## config.mk

```make
export PLATFORM = asap7
export DESIGN_NAME = instr_cache_ctrl
export DESIGN_NICKNAME = d
export VERILOG_FILES = /design/src/rtl/instr_cache_ctrl_pkg.sv /design/src/rtl/instr_cache_line_store.sv /design/src/rtl/instr_cache_ctrl.sv
export SDC_FILE = /design/constraint.sdc
export NUM_CORES = 1
export LEC_CHECK = 0
export ABC_AREA = 0
export ABC_CLOCK_PERIOD_IN_PS = 744
export CORE_MARGIN = 0.75
export CORE_UTILIZATION = 50
export CORNER = WC
export CTS_CLUSTER_SIZE = 40
export DETAILED_ROUTE_END_ITERATION = 8
export DONT_BUFFER_PORTS = 1
export PLACE_DENSITY = 0.68
export SLEW_MARGIN = 30
export SYNTH_ARGS = -nofsm -noshare
export SYNTH_HDL_FRONTEND = slang
export SYNTH_SLANG_ARGS = --single-unit
```

## constraint.sdc

```tcl
# times in ps, capacitances in fF
create_clock -name CLK -period 744 [get_ports CLK]
set_input_delay 74.4 -clock CLK [delete_from_list [all_inputs] [get_ports CLK]]
set_output_delay 74.4 -clock CLK [all_outputs]
set_load 2 [all_outputs]
```

## src/rtl/instr_cache_ctrl_pkg.sv

```systemverilog
// instr_cache_ctrl_pkg: shared types and constants for the instruction cache controller
package instr_cache_ctrl_pkg;
    typedef enum logic [1:0] {ST_IDLE, ST_MEM_READ, ST_UPDATE} state_t;
    localparam logic [31:0] NOP = 32'h0000_0013;
    localparam int WORD_BITS       = 32;
    localparam int WORDS_PER_LINE  = 4;
    localparam int LINE_BITS       = WORD_BITS * WORDS_PER_LINE;
    localparam int WORD_SEL_BITS   = 2;
    localparam int OFFSET_BITS     = 4;
    localparam int BLOCK_ADDR_BITS = 32 - OFFSET_BITS;

    function automatic logic [WORD_BITS-1:0] select_word(input logic [LINE_BITS-1:0] line,
                                                         input logic [WORD_SEL_BITS-1:0] sel);
        return line[WORD_BITS*sel +: WORD_BITS];
    endfunction
endpackage

```

## src/rtl/instr_cache_line_store.sv

```systemverilog
// instr_cache_line_store: valid/tag/data arrays, one write port and one combinational read port
module instr_cache_line_store
    import instr_cache_ctrl_pkg::*;
#(
    parameter int INDEX_BITS = 3,
    parameter int TAG_BITS   = BLOCK_ADDR_BITS - INDEX_BITS
) (
    input  logic                  clk,
    input  logic                  rst_n,
    input  logic                  we,
    input  logic [INDEX_BITS-1:0] w_index,
    input  logic [TAG_BITS-1:0]   w_tag,
    input  logic [LINE_BITS-1:0]  w_data,
    input  logic [INDEX_BITS-1:0] r_index,
    output logic                  r_valid,
    output logic [TAG_BITS-1:0]   r_tag,
    output logic [LINE_BITS-1:0]  r_data
);
    localparam int LINES = 1 << INDEX_BITS;

    logic [LINES-1:0]     valid;
    logic [TAG_BITS-1:0]  tags  [LINES];
    logic [LINE_BITS-1:0] lines [LINES];

    always_ff @(posedge clk or negedge rst_n) begin
        if (!rst_n)
            valid <= '0;
        else if (we)
            valid[w_index] <= 1'b1;
    end

    // tag and data need no reset: a cleared valid bit masks them
    always_ff @(posedge clk) begin
        if (we) begin
            tags[w_index]  <= w_tag;
            lines[w_index] <= w_data;
        end
    end

    assign r_valid = valid[r_index];
    assign r_tag   = tags[r_index];
    assign r_data  = lines[r_index];
endmodule

```

## src/rtl/instr_cache_ctrl.sv

```systemverilog
// instr_cache_ctrl: direct-mapped instruction cache with zero-wait hits and a three-state refill FSM
module instr_cache_ctrl
    import instr_cache_ctrl_pkg::*;
#(
    parameter int INDEX_BITS = 3
) (
    input  logic                       CLK,
    input  logic                       RESET,
    input  logic [31:0]                ADDRESS,
    input  logic                       READ,
    output logic [31:0]                INSTRUCTION,
    output logic                       BUSYWAIT,
    output logic [BLOCK_ADDR_BITS-1:0] MEM_ADDRESS,
    output logic                       MEM_READ,
    input  logic [LINE_BITS-1:0]       MEM_READDATA,
    input  logic                       MEM_BUSYWAIT,
    output logic [31:0]                HIT_COUNT,
    output logic [31:0]                MISS_COUNT
);
    localparam int TAG_BITS = BLOCK_ADDR_BITS - INDEX_BITS;

    state_t                     state;
    logic [BLOCK_ADDR_BITS-1:0] blk_addr;
    logic [LINE_BITS-1:0]       fill_buf;
    logic                       r_valid;
    logic [TAG_BITS-1:0]        r_tag;
    logic [LINE_BITS-1:0]       r_data;
    logic                       hit;
    logic                       unused_byte_offset;

    assign unused_byte_offset = ^ADDRESS[1:0];

    instr_cache_line_store #(
        .INDEX_BITS(INDEX_BITS),
        .TAG_BITS  (TAG_BITS)
    ) u_store (
        .clk    (CLK),
        .rst_n  (RESET),
        .we     (state == ST_UPDATE),
        .w_index(blk_addr[INDEX_BITS-1:0]),
        .w_tag  (blk_addr[BLOCK_ADDR_BITS-1:INDEX_BITS]),
        .w_data (fill_buf),
        .r_index(ADDRESS[OFFSET_BITS +: INDEX_BITS]),
        .r_valid(r_valid),
        .r_tag  (r_tag),
        .r_data (r_data)
    );

    assign hit         = READ && (state == ST_IDLE) && r_valid && (r_tag == ADDRESS[31:OFFSET_BITS+INDEX_BITS]);
    assign INSTRUCTION = hit ? select_word(r_data, ADDRESS[OFFSET_BITS-1:2]) : NOP;
    assign BUSYWAIT    = (state != ST_IDLE) || (READ && !hit);
    assign MEM_ADDRESS = blk_addr;

    // the refill works only from blk_addr, so ADDRESS may wander during a fill
    always_ff @(posedge CLK or negedge RESET) begin
        if (!RESET) begin
            state      <= ST_IDLE;
            blk_addr   <= '0;
            fill_buf   <= '0;
            MEM_READ   <= 1'b0;
            HIT_COUNT  <= '0;
            MISS_COUNT <= '0;
        end else begin
            HIT_COUNT <= HIT_COUNT + 32'(hit);
            case (state)
                ST_IDLE: if (READ && !hit) begin
                    state      <= ST_MEM_READ;
                    blk_addr   <= ADDRESS[31:OFFSET_BITS];
                    MEM_READ   <= 1'b1;
                    MISS_COUNT <= MISS_COUNT + 32'd1;
                end
                ST_MEM_READ: if (!MEM_BUSYWAIT) begin
                    state    <= ST_UPDATE;
                    fill_buf <= MEM_READDATA;
                    MEM_READ <= 1'b0;
                end
                default: state <= ST_IDLE;
            endcase
        end
    end
endmodule

```

==> results of run 1 <==
synthesized netlist by cell type, types with 231 or more instances:
cell	number
AND2x2_ASAP7_75t_R	354
AND3x1_ASAP7_75t_R	779
AO21x1_ASAP7_75t_R	404
AOI21x1_ASAP7_75t_R	815
BUFx2_ASAP7_75t_R	756
DFFASRHQNx1_ASAP7_75t_R	231
DFFHQNx1_ASAP7_75t_R	1224
INVx1_ASAP7_75t_R	535
NAND2x1_ASAP7_75t_R	847
OA211x2_ASAP7_75t_R	434
OA21x2_ASAP7_75t_R	507
OR3x1_ASAP7_75t_R	264
layout make-up:
class                   count  share of cell area [%]
well taps                 416                    1.10
inverters                 537                    2.17
tie cells                 231                   0.917
flip-flops and latches   1455                    40.3
repair buffers            769                    7.24
clock inverters            19                   0.180
multi-input cells        4886                    43.9
clock buffers             132                    4.13
power breakdown:
group | switching (mW) | total, mW | internal [mW]
clock | 0.658 | 1.74 | 1.08
sequential | 0.742 | 4.00 | 3.26
combinational | 1.00 | 2.23 | 1.21
total | 2.40 | 7.97 | 5.55
cells in the final DEF (no fill, tap or decap), types with 10 or more instances in the layout:
cell type / n
OA211x2_ASAP7_75t_R: 434
INVx1_ASAP7_75t_R: 533
DFFASRHQNx1_ASAP7_75t_R: 231
XNOR2x2_ASAP7_75t_R: 59
BUFx2_ASAP7_75t_R: 561
AND2x2_ASAP7_75t_R: 354
NAND2x1_ASAP7_75t_R: 845
NOR2x1_ASAP7_75t_R: 167
BUFx24_ASAP7_75t_R: 97
OA21x2_ASAP7_75t_R: 507
AOI21x1_ASAP7_75t_R: 815
OR2x2_ASAP7_75t_R: 11
BUFx16f_ASAP7_75t_R: 37
TIEHIx1_ASAP7_75t_R: 231
OR4x1_ASAP7_75t_R: 33
BUFx6f_ASAP7_75t_R: 68
BUFx12f_ASAP7_75t_R: 23
AO32x1_ASAP7_75t_R: 10
AO21x1_ASAP7_75t_R: 404
BUFx5_ASAP7_75t_R: 37
BUFx4f_ASAP7_75t_R: 21
OR5x1_ASAP7_75t_R: 11
OR3x1_ASAP7_75t_R: 264
BUFx10_ASAP7_75t_R: 13
AND4x1_ASAP7_75t_R: 14
OAI21x1_ASAP7_75t_R: 127
AND3x1_ASAP7_75t_R: 779
BUFx3_ASAP7_75t_R: 36
DFFHQNx1_ASAP7_75t_R: 1224
NOR2x2_ASAP7_75t_R: 14
registers in the layout, indices dropped and copies added (netlist names):
signal	count
u_store.lines	1024
u_store.tags	200
fill_buf	128
HIT_COUNT	32
MISS_COUNT	32
MEM_ADDRESS	28
u_store.valid	8
state	2
MEM_READ	1
kinds of logic (layout without fill, tap and decap cells):
family / after synthesis / after routing / synth area share (%)
flip-flops: 1455 / 1455 / 44.1
other: 1 / 231 / 0.00434
AO/OA/AOI/OAI: 2313 / 2313 / 24.9
XOR/XNOR: 69 / 69 / 1.11
AND/OR/NAND/NOR: 2504 / 2504 / 21.9
buffers and inverters: 1316 / 1457 / 8.05
worst register-to-register path, delay by kind of cell (launching register included):
family	cells	stage delay, ps
buffers and inverters	5	175
XOR/XNOR	1	45
AO/OA/AOI/OAI	3	158
AND/OR/NAND/NOR	5	264
flip-flops	1	87
metal layers:
metal	GRT usage (%)	vias to the layer above	part of all wire [%]
M5	2.01	2	1.8
M2	34.0	40300	37
M6	0	0	0
M7	0	-	0
M3	28.6	4934	50
M4	2.85	369	11
M1	-	26100	-
repair_timing:
action                                  CTS  global route
hold buffers                            474             0
endpoints found under the setup margin  126           127
cloned                                    8            12
pin swaps                                 4            24
setup buffers                             6            18
hold endpoints to repair                341             0
worst paths after layout:
| check | to | slack, ps | cells after the start |
|---|---|---|---|
| worst max-delay path | INSTRUCTION[16] | -159 | 13 |
| worst max register to register | HIT_COUNT[9] | -27 | 14 |
| worst min register to register | u_store.lines[3][4] | 77 | 1 |
| worst min-delay path | MEM_ADDRESS[24] | 11 | 4 |
| max in group asynchronous | fill_buf[74] | 547 | 6 |
| min in group asynchronous | fill_buf[111] | 22 | 4 |
==> flow_summary_export.csv, run 1 <==
group,metric,value,unit
logic_synthesis,synthDistinctLibCells,38,
logic_synthesis,synth_warnings,1,
power,vdd_ir_drop_max,2.79,mV
routing,num_vias,71700,
placement,dpl.hpwl,15400,um
worst_setup_path,timing.critical_path.from,"ADDRESS[5]",
worst_setup_path,worst_setup_path_end_kind,"primary output",
floorplan,die_w,46.4,um
worst_hold_path,holdCritStartpoint,"ADDRESS[28]",
global_routing,first_pass_grt_wire_length,37400,um
timing,post-route-worst-setup-slack,-159,ps
cts,cts_root_buf,"BUFx16f_ASAP7_75t_R",
timing,max_slew.worst_pin.slew,312,ps
floorplan,height_of_the_chip,46.4,um
finish,multi_input_area,484,sq um
routing,route.antenna.remaining_nets,0,
timing,timing.final.crit_share,121,%
placement,dpl_worst_slack,-212,ps
routing,total_m4_wirelength_after_detailed_routing,2960,um
routing,wl_per_cell,3.06,um
cts,cts.htree.levels,3,
routing,drt_first_pass_iters,7,
routing,wl_m3,12800,um
global_routing,grt_overflow,0,
cts,clockBufferDepth,3,
routing,remaining_drc_errors,0,
power,power.leakage,13100,nW
cts,path_clk_slew,22,ps
logic_synthesis,synth_seq_cells,1455,
worst_setup_path,cp-start-kind,"primary input",
placement,gp_congestion,0.565,
logic_synthesis,synth.area.top_cells,"DFFHQNx1_ASAP7_75t_R (35%), AOI21x1_ASAP7_75t_R (9.4%), DFFASRHQNx1_ASAP7_75t_R (8.7%), NAND2x1_ASAP7_75t_R (7.3%), AND3x1_ASAP7_75t_R (6.8%)",
timing,skew,16.3,ps
outcome,violations,"setup timing",
worst_setup_path,slowest_delay,104,ps
worst_setup_path,crit_required,670,ps
floorplan,dieArea,2150,sq um
power,report.power.total,7.97,mW
timing,slew_headroom,2.44,%
finish,number_of_non_filler_instances_in_the_completed_layout,8445,
floorplan,placeable_core_region,2010,sq um
cts,clk-insertion-delay-late,137,ps
cts,cts.sinks,1455,
finish,antenna_cells_inserted,0,
timing,max_freq,1.11,GHz
worst_setup_path,critical-path-slowest-cell,"BUFx24_ASAP7_75t_R",
worst_setup_path,worst-path-max-fanout,126,
finish,nets,8127,
cts,tritoncts_clock_tree,"done",
worst_setup_path,critPathTopFamily,"buffers and inverters",
timing,hold_slack,11.2,ps
cts,cts_buffers,83,
flow_run,cap_violations,0,
worst_hold_path,hp-class,"in2reg",
timing,setup_total_negative_slack,-12980,ps
routing,wl,25800,um
global_routing,number_of_global_route_vias_before_repair,62900,
finish,seqCellArea,444,sq um
finish,finalCoreUtilization,54.8,%
placement,dpl.cell_count,7747,
worst_setup_path,critPathKind,"in2out",
routing,m2Wirelength,9590,um
timing,report.final.setup_viol,127,
routing,vias_per_cell,8.49,
power,power_density,7230,nW/um^2
logic_synthesis,post_synth.cell_area_avg,0.132,sq um
worst_setup_path,critPathBufInv,6,
logic_synthesis,syn_area,1010,sq um
timing,rsz0062_at_grt,"yes",
finish,fin_area,1100,sq um
logic_synthesis,share_of_synthesized_area_occupied_by_flip_flops_and_latches,44.1,%
worst_setup_path,cp.arrival,828,ps
logic_synthesis,synth_ff_type,"DFFHQNx1_ASAP7_75t_R",
global_routing,grt.total_usage,13.9,%
worst_setup_path,worstReg2RegStart,"u_store.tags[7][2]",
placement,numPortBuffers,0,
floorplan,floorplan.io_pins,290,
routing,drt_first_iter_violations,1719,
timing,hold_violations,0,
logic_synthesis,synth_largest_type_area_fraction,35.4,%
outcome,result_of_the_run,"finished with violations",
timing,max_transition_viols_final,0,
worst_setup_path,crit_chain,"BUFx24, BUFx24, INVx11, BUFx4, NAND2x1, AO32x1, AO221x1, XOR2x2, OR5x1, OR5x1, BUFx6f, BUFx12f, NOR2x2",
timing,finalCriticalPeriod,903,ps
placement,placedInstanceArea,1000,sq um
floorplan,floorplan.initialDensity,50.2,%
finish,area_growth_syn_to_layout,9.23,%
logic_synthesis,postSynthCellCount,7658,
finish,drive_above_1_share,28.8,%
finish,layout.filler_cells,9841,
logic_synthesis,async_flop_share,15.9,%
floorplan,rows,166,
logic_synthesis,synth_largest_area_cell,"DFFHQNx1_ASAP7_75t_R",
global_routing,largest_net_degree_at_the_start_of_global_routing,127,
Power figures use the tool's default switching activity.
==> inputs of run 2 (changes only) <==
--- a/config.mk
+++ b/config.mk
@@ -9,2 +9,3 @@
 export ABC_CLOCK_PERIOD_IN_PS = 744
+export CAP_MARGIN = 20
 export CORE_MARGIN = 0.75
--- a/constraint.sdc
+++ b/constraint.sdc
@@ -4,2 +4,2 @@
 set_output_delay 74.4 -clock CLK [all_outputs]
-set_load 2 [all_outputs]
+set_load 5 [all_outputs]
==> flow_summary_export.csv, run 2 (synthesis gave the netlist of run 1 again) <==
group,metric,value,unit
outcome,result_of_the_run,"finished with violations",
outcome,violations,"setup timing",
worst_setup_path,timing.reg2reg.setup_slack,19,ps
floorplan,height_of_the_chip,46.4,um
floorplan,floorplan.initialDensity,50.2,%
cts,path_clk_slew,24,ps
placement,gp_congestion,0.561,
placement,dpl.cell_count,7714,
worst_setup_path,crit_required,670,ps
placement,placedInstanceArea,998,sq um
routing,remaining_drc_errors,0,
routing,drt_first_iter_violations,1630,
finish,antenna_cells_inserted,0,
global_routing,grt.total_usage,13.6,%
cts,clk-insertion-delay-late,141,ps
timing,hold_violations,0,
routing,drt_first_pass_iters,5,
timing,rsz0062_at_grt,"yes",
worst_setup_path,worst-path-max-fanout,59,
floorplan,placeable_core_region,2010,sq um
timing,skew,16.3,ps
finish,area_growth_syn_to_layout,9.10,%
floorplan,rows,166,
finish,layout_top_registers,"u_store.lines: 1024 flops, u_store.tags: 200 flops, fill_buf: 128 flops",
timing,post-route-worst-setup-slack,-78.3,ps
routing,num_vias,71200,
cts,clockBufferDepth,3,
finish,fin_area,1100,sq um
placement,dpl_worst_slack,-124,ps
cts,cts.sinks,1455,
worst_setup_path,cp-start-kind,"primary input",
power,power_density,7210,nW/um^2
cts,cts.htree.levels,3,
placement,dpl.hpwl,14900,um
global_routing,largest_net_degree_at_the_start_of_global_routing,197,
routing,wl,25600,um
finish,mostFrequentLayoutCells,"DFFHQNx1_ASAP7_75t_R (1,224), NAND2x1_ASAP7_75t_R (844), AOI21x1_ASAP7_75t_R (815)",
finish,nets,8109,
timing,max_freq,1.22,GHz
timing,finalCriticalPeriod,822,ps
routing,route.antenna.remaining_nets,0,
finish,seqCellArea,444,sq um
finish,multi_input_area,484,sq um
cts,cts_buffers,82,
timing,max_slew.worst_pin.slew,248,ps
timing,slew_headroom,22.4,%
worst_setup_path,reg2regPathDepth,12,
floorplan,floorplan.io_pins,290,
placement,numPortBuffers,0,
worst_hold_path,worst_min_delay_path_endpoint,"MEM_ADDRESS[0]",
global_routing,grt_overflow,0,
finish,largest-register,"u_store.lines",
routing,wl_per_cell,3.03,um
global_routing,first_pass_grt_wire_length,36900,um
floorplan,dieArea,2150,sq um
worst_setup_path,timing.rr.end,"HIT_COUNT[10]",
worst_setup_path,cp.arrival,748,ps
timing,max_transition_viols_final,0,
routing,vias_per_cell,8.45,
worst_hold_path,whs_path_depth,4,
worst_setup_path,worst_setup_path_end_kind,"primary output",
cts,cts_root_buf,"BUFx16f_ASAP7_75t_R",
power,report.power.total,7.94,mW
worst_hold_path,holdCritStartpoint,"ADDRESS[4]",
floorplan,die_w,46.4,um
finish,number_of_non_filler_instances_in_the_completed_layout,8428,
worst_setup_path,worstReg2RegStart,"u_store.tags[6][10]",
cts,tritoncts_clock_tree,"done",
timing,report.final.setup_viol,33,
finish,layout.filler_cells,9905,
worst_setup_path,critPathKind,"in2out",
global_routing,number_of_global_route_vias_before_repair,62800,
power,power.leakage,13100,nW
finish,flip_flop_count_of_the_largest_register_all_copies_and_words_added,1024,
finish,layout.cells.most_common,"DFFHQNx1_ASAP7_75t_R",
timing,timing.final.crit_share,111,%
finish,drive_above_1_share,28.8,%
flow_run,cap_violations,0,
worst_hold_path,hp-class,"in2reg",
power,vdd_ir_drop_max,2.78,mV
## run 2: worst max-delay path by stage
stage                              from              end
finish                       ADDRESS[4]  INSTRUCTION[13]
detailed placement           ADDRESS[5]   INSTRUCTION[1]
CTS                 u_store.tags[1][23]  INSTRUCTION[27]
global placement             ADDRESS[5]   INSTRUCTION[1]
global route         u_store.tags[3][4]  INSTRUCTION[30]
floorplan                    ADDRESS[5]  INSTRUCTION[15]
## run 2: power by group
part | switching (mW) | internal [mW]
clock network | 0.662 | 0.999
registers | 0.734 | 3.26
logic | 1.05 | 1.22
total | 2.44 | 5.48
## run 2: metal layers
metal	vias to the layer above	GRT usage [%]	wire, um
M7	-	0	0
M3	4742	28.7	12700
M5	0	1.73	373
M2	40100	33.0	9650
M6	0	0	0
M4	350	2.61	2800
M1	26000	-	-
## run 2: cell type report
type	instances	share of cell area, %
clock inverter	25	0.289
clock buffer	126	3.81
inverter	537	2.16
tie	231	0.918
tap	416	1.10
sequential	1455	40.4
timing repair buffer	752	7.32
multi-input combinational	4886	44.0
## run 2: worst max-delay path, cell delays in order
cell and delay [ps]:
BUFx24_ASAP7_75t_R 60, BUFx24_ASAP7_75t_R 67, BUFx24_ASAP7_75t_R 72, BUFx24_ASAP7_75t_R 49
OA211x2_ASAP7_75t_R 65, OR3x1_ASAP7_75t_R 46, AND3x1_ASAP7_75t_R 39, OR3x1_ASAP7_75t_R 78
NAND2x1_ASAP7_75t_R 53, NOR2x2_ASAP7_75t_R 40
## run 2: repair_timing
item                                   CTS  global route
endpoints found under the hold margin  389             0
setup buffers                           13            14
cloned                                   3            23
hold buffers                           470             0
pin swaps                                8            32
setup endpoints to repair               33           127
## run 2: metrics by stage
step           util (%)  setup TNS, ps  hold WS, ps
3_3_place_gp       49.6         -11350         50.5
6_report           54.7          -1973         14.4
2_1_floorplan         -              0         46.2
5_1_grt            54.7          -2720         2.75
4_1_cts            53.7          -2526       0.0270
3_5_place_dp       49.6         -12890         50.2
==> inputs of run 3 (changes only) <==
RECOVER_POWER = 100   (was default)
==> flow_summary_export.csv, run 3 (synthesis gave the netlist of run 1 again) <==
group,metric,value,unit
finish,antenna_cells_inserted,0,
finish,nets,8109,
finish,layout_top_registers,"u_store.lines: 1024 flops, u_store.tags: 200 flops, fill_buf: 128 flops",
routing,drt_first_iter_violations,1673,
floorplan,height_of_the_chip,46.4,um
timing,max_slew.worst_pin.slew,480,ps
timing,hold_violations,0,
finish,mostFrequentLayoutCells,"DFFHQNx1_ASAP7_75t_R (1,224), NAND2x1_ASAP7_75t_R (845), AOI21x1_ASAP7_75t_R (815)",
worst_setup_path,cp.arrival,753,ps
worst_setup_path,slowest_delay,77,ps
floorplan,floorplan.initialDensity,50.2,%
power,vdd_ir_drop_max,2.79,mV
routing,wl_per_cell,3.04,um
finish,largest-register,"u_store.lines",
global_routing,first_pass_grt_wire_length,36900,um
cts,cts.htree.levels,3,
timing,rsz0062_at_grt,"yes",
floorplan,dieArea,2150,sq um
global_routing,largest_net_degree_at_the_start_of_global_routing,197,
placement,dpl.hpwl,14900,um
finish,drive_above_1_share,28.8,%
finish,flip_flop_count_of_the_largest_register_all_copies_and_words_added,1024,
placement,gp_congestion,0.561,
outcome,violations,"slew limit, setup timing",
floorplan,placeable_core_region,2010,sq um
worst_setup_path,critPathBufInv,4,
cts,clockBufferDepth,3,
cts,clk-insertion-delay-late,139,ps
worst_setup_path,crit_required,670,ps
finish,layout.cells.most_common,"DFFHQNx1_ASAP7_75t_R",
placement,numPortBuffers,0,
floorplan,die_w,46.4,um
power,power_density,7250,nW/um^2
routing,wl,25600,um
timing,finalCriticalPeriod,827,ps
routing,vias_per_cell,8.44,
finish,layout.filler_cells,9976,
worst_setup_path,timing.critical_path.mode_cell,"BUFx24_ASAP7_75t_R",
power,power.leakage,12800,nW
worst_setup_path,cp-start-kind,"primary input",
global_routing,grt_overflow,0,
cts,cts_root_buf,"BUFx16f_ASAP7_75t_R",
finish,area_growth_syn_to_layout,8.40,%
worst_setup_path,worst-path-max-fanout,59,
cts,cts.sinks,1455,
worst_setup_path,worst_setup_path_end_kind,"primary output",
global_routing,grt.total_usage,13.6,%
cts,path_clk_slew,24,ps
floorplan,rows,166,
cts,cts_buffers,82,
global_routing,number_of_global_route_vias_before_repair,62800,
timing,max_freq,1.21,GHz
finish,finalCoreUtilization,54.4,%
timing,skew,16.7,ps
worst_hold_path,whs_path_depth,4,
routing,route.antenna.remaining_nets,0,
worst_setup_path,critPathTopFamily,"simple AND/OR/NAND/NOR gates",
worst_setup_path,cp.depth,10,
worst_setup_path,critPathKind,"in2out",
routing,drt_first_pass_iters,6,
timing,post-route-worst-setup-slack,-83.4,ps
worst_setup_path,reg2regPathDepth,7,
routing,remaining_drc_errors,0,
worst_hold_path,hp-class,"in2reg",
timing,report.final.setup_viol,85,
timing,slew_headroom,-50.0,%
placement,dpl_worst_slack,-124,ps
cts,tritoncts_clock_tree,"done",
worst_setup_path,crit_chain,"BUFx24, BUFx24, BUFx24, BUFx24, OA211x2, OR3x1, AND3x1, OR3x1, NAND2x1, NOR2x2",
floorplan,floorplan.io_pins,290,
routing,num_vias,71200,
timing,max_transition_viols_final,927,
flow_run,cap_violations,0,
outcome,result_of_the_run,"finished with violations",
worst_setup_path,critical-path-slowest-cell,"OR3x1_ASAP7_75t_R",
timing,timing.final.crit_share,111,%
-- run 3: final cells by class --
class / instances / area [sq um] / share of cell area, %
clock inverter: 25 / 3.18 / 0.291
sequential: 1455 / 444 / 40.7
tap: 416 / 12.1 / 1.11
multi-input combinational: 4886 / 484 / 44.3
clock buffer: 126 / 41.9 / 3.83
tie: 231 / 10.1 / 0.924
timing repair buffer: 752 / 73.6 / 6.73
inverter: 537 / 23.8 / 2.17
-- run 3: tightest hold or removal path, stage by stage --
cell                delay (ps)
BUFx2_ASAP7_75t_R           26
AND3x1_ASAP7_75t_R          21
BUFx2_ASAP7_75t_R           26
AO21x1_ASAP7_75t_R          27
-- run 3: layer usage --
layer	global-route usage (%)	routed length (um)
M7	0	0
M2	33.0	9630
M3	28.7	12800
M4	2.61	2820
M5	1.73	363
M6	0	9
-- run 3: worst paths after layout --
check,slack (ps),start,to
max,-83,ADDRESS[4],INSTRUCTION[13]
min,14,ADDRESS[4],MEM_ADDRESS[0]
max reg2reg,-42,MEM_ADDRESS[0],u_store.lines[7][50]
min reg2reg,77,u_store.lines[3][56],u_store.lines[3][56]
max in group asynchronous,325,RESET,fill_buf[76]
min in group asynchronous,34,RESET,fill_buf[114]
-- run 3: what timing repair did --
item / CTS / global route
gates cloned: 3 / 23
hold buffers: 470 / 0
pin swaps: 8 / 32
setup buffers: 13 / 14
hold endpoints to repair: 389 / 0
setup endpoints to repair: 33 / 127
-- run 3: per-stage QoR --
stage / instances / area [sq um] / TNS, ps / hold slack, ps / total power [mW]
after global routing: 8428 / 1090 / -5465 / 2.75 / 8.14
after CTS: 8351 / 1080 / -2526 / 0.0270 / 7.87
final: 8428 / 1090 / -3272 / 14.1 / 7.92
after detailed placement: 7714 / 998 / -12890 / 50.2 / 6.14
after global placement: 7710 / 997 / -11350 / 50.5 / 6.10
after floorplan: 7888 / 1020 / 0 / 46.2 / 5.88
-- run 3: power breakdown --
| part | internal, mW | switching, mW |
|---|---|---|
| clock network | 0.999 | 0.663 |
| logic | 1.21 | 1.05 |
| registers | 3.26 | 0.734 |
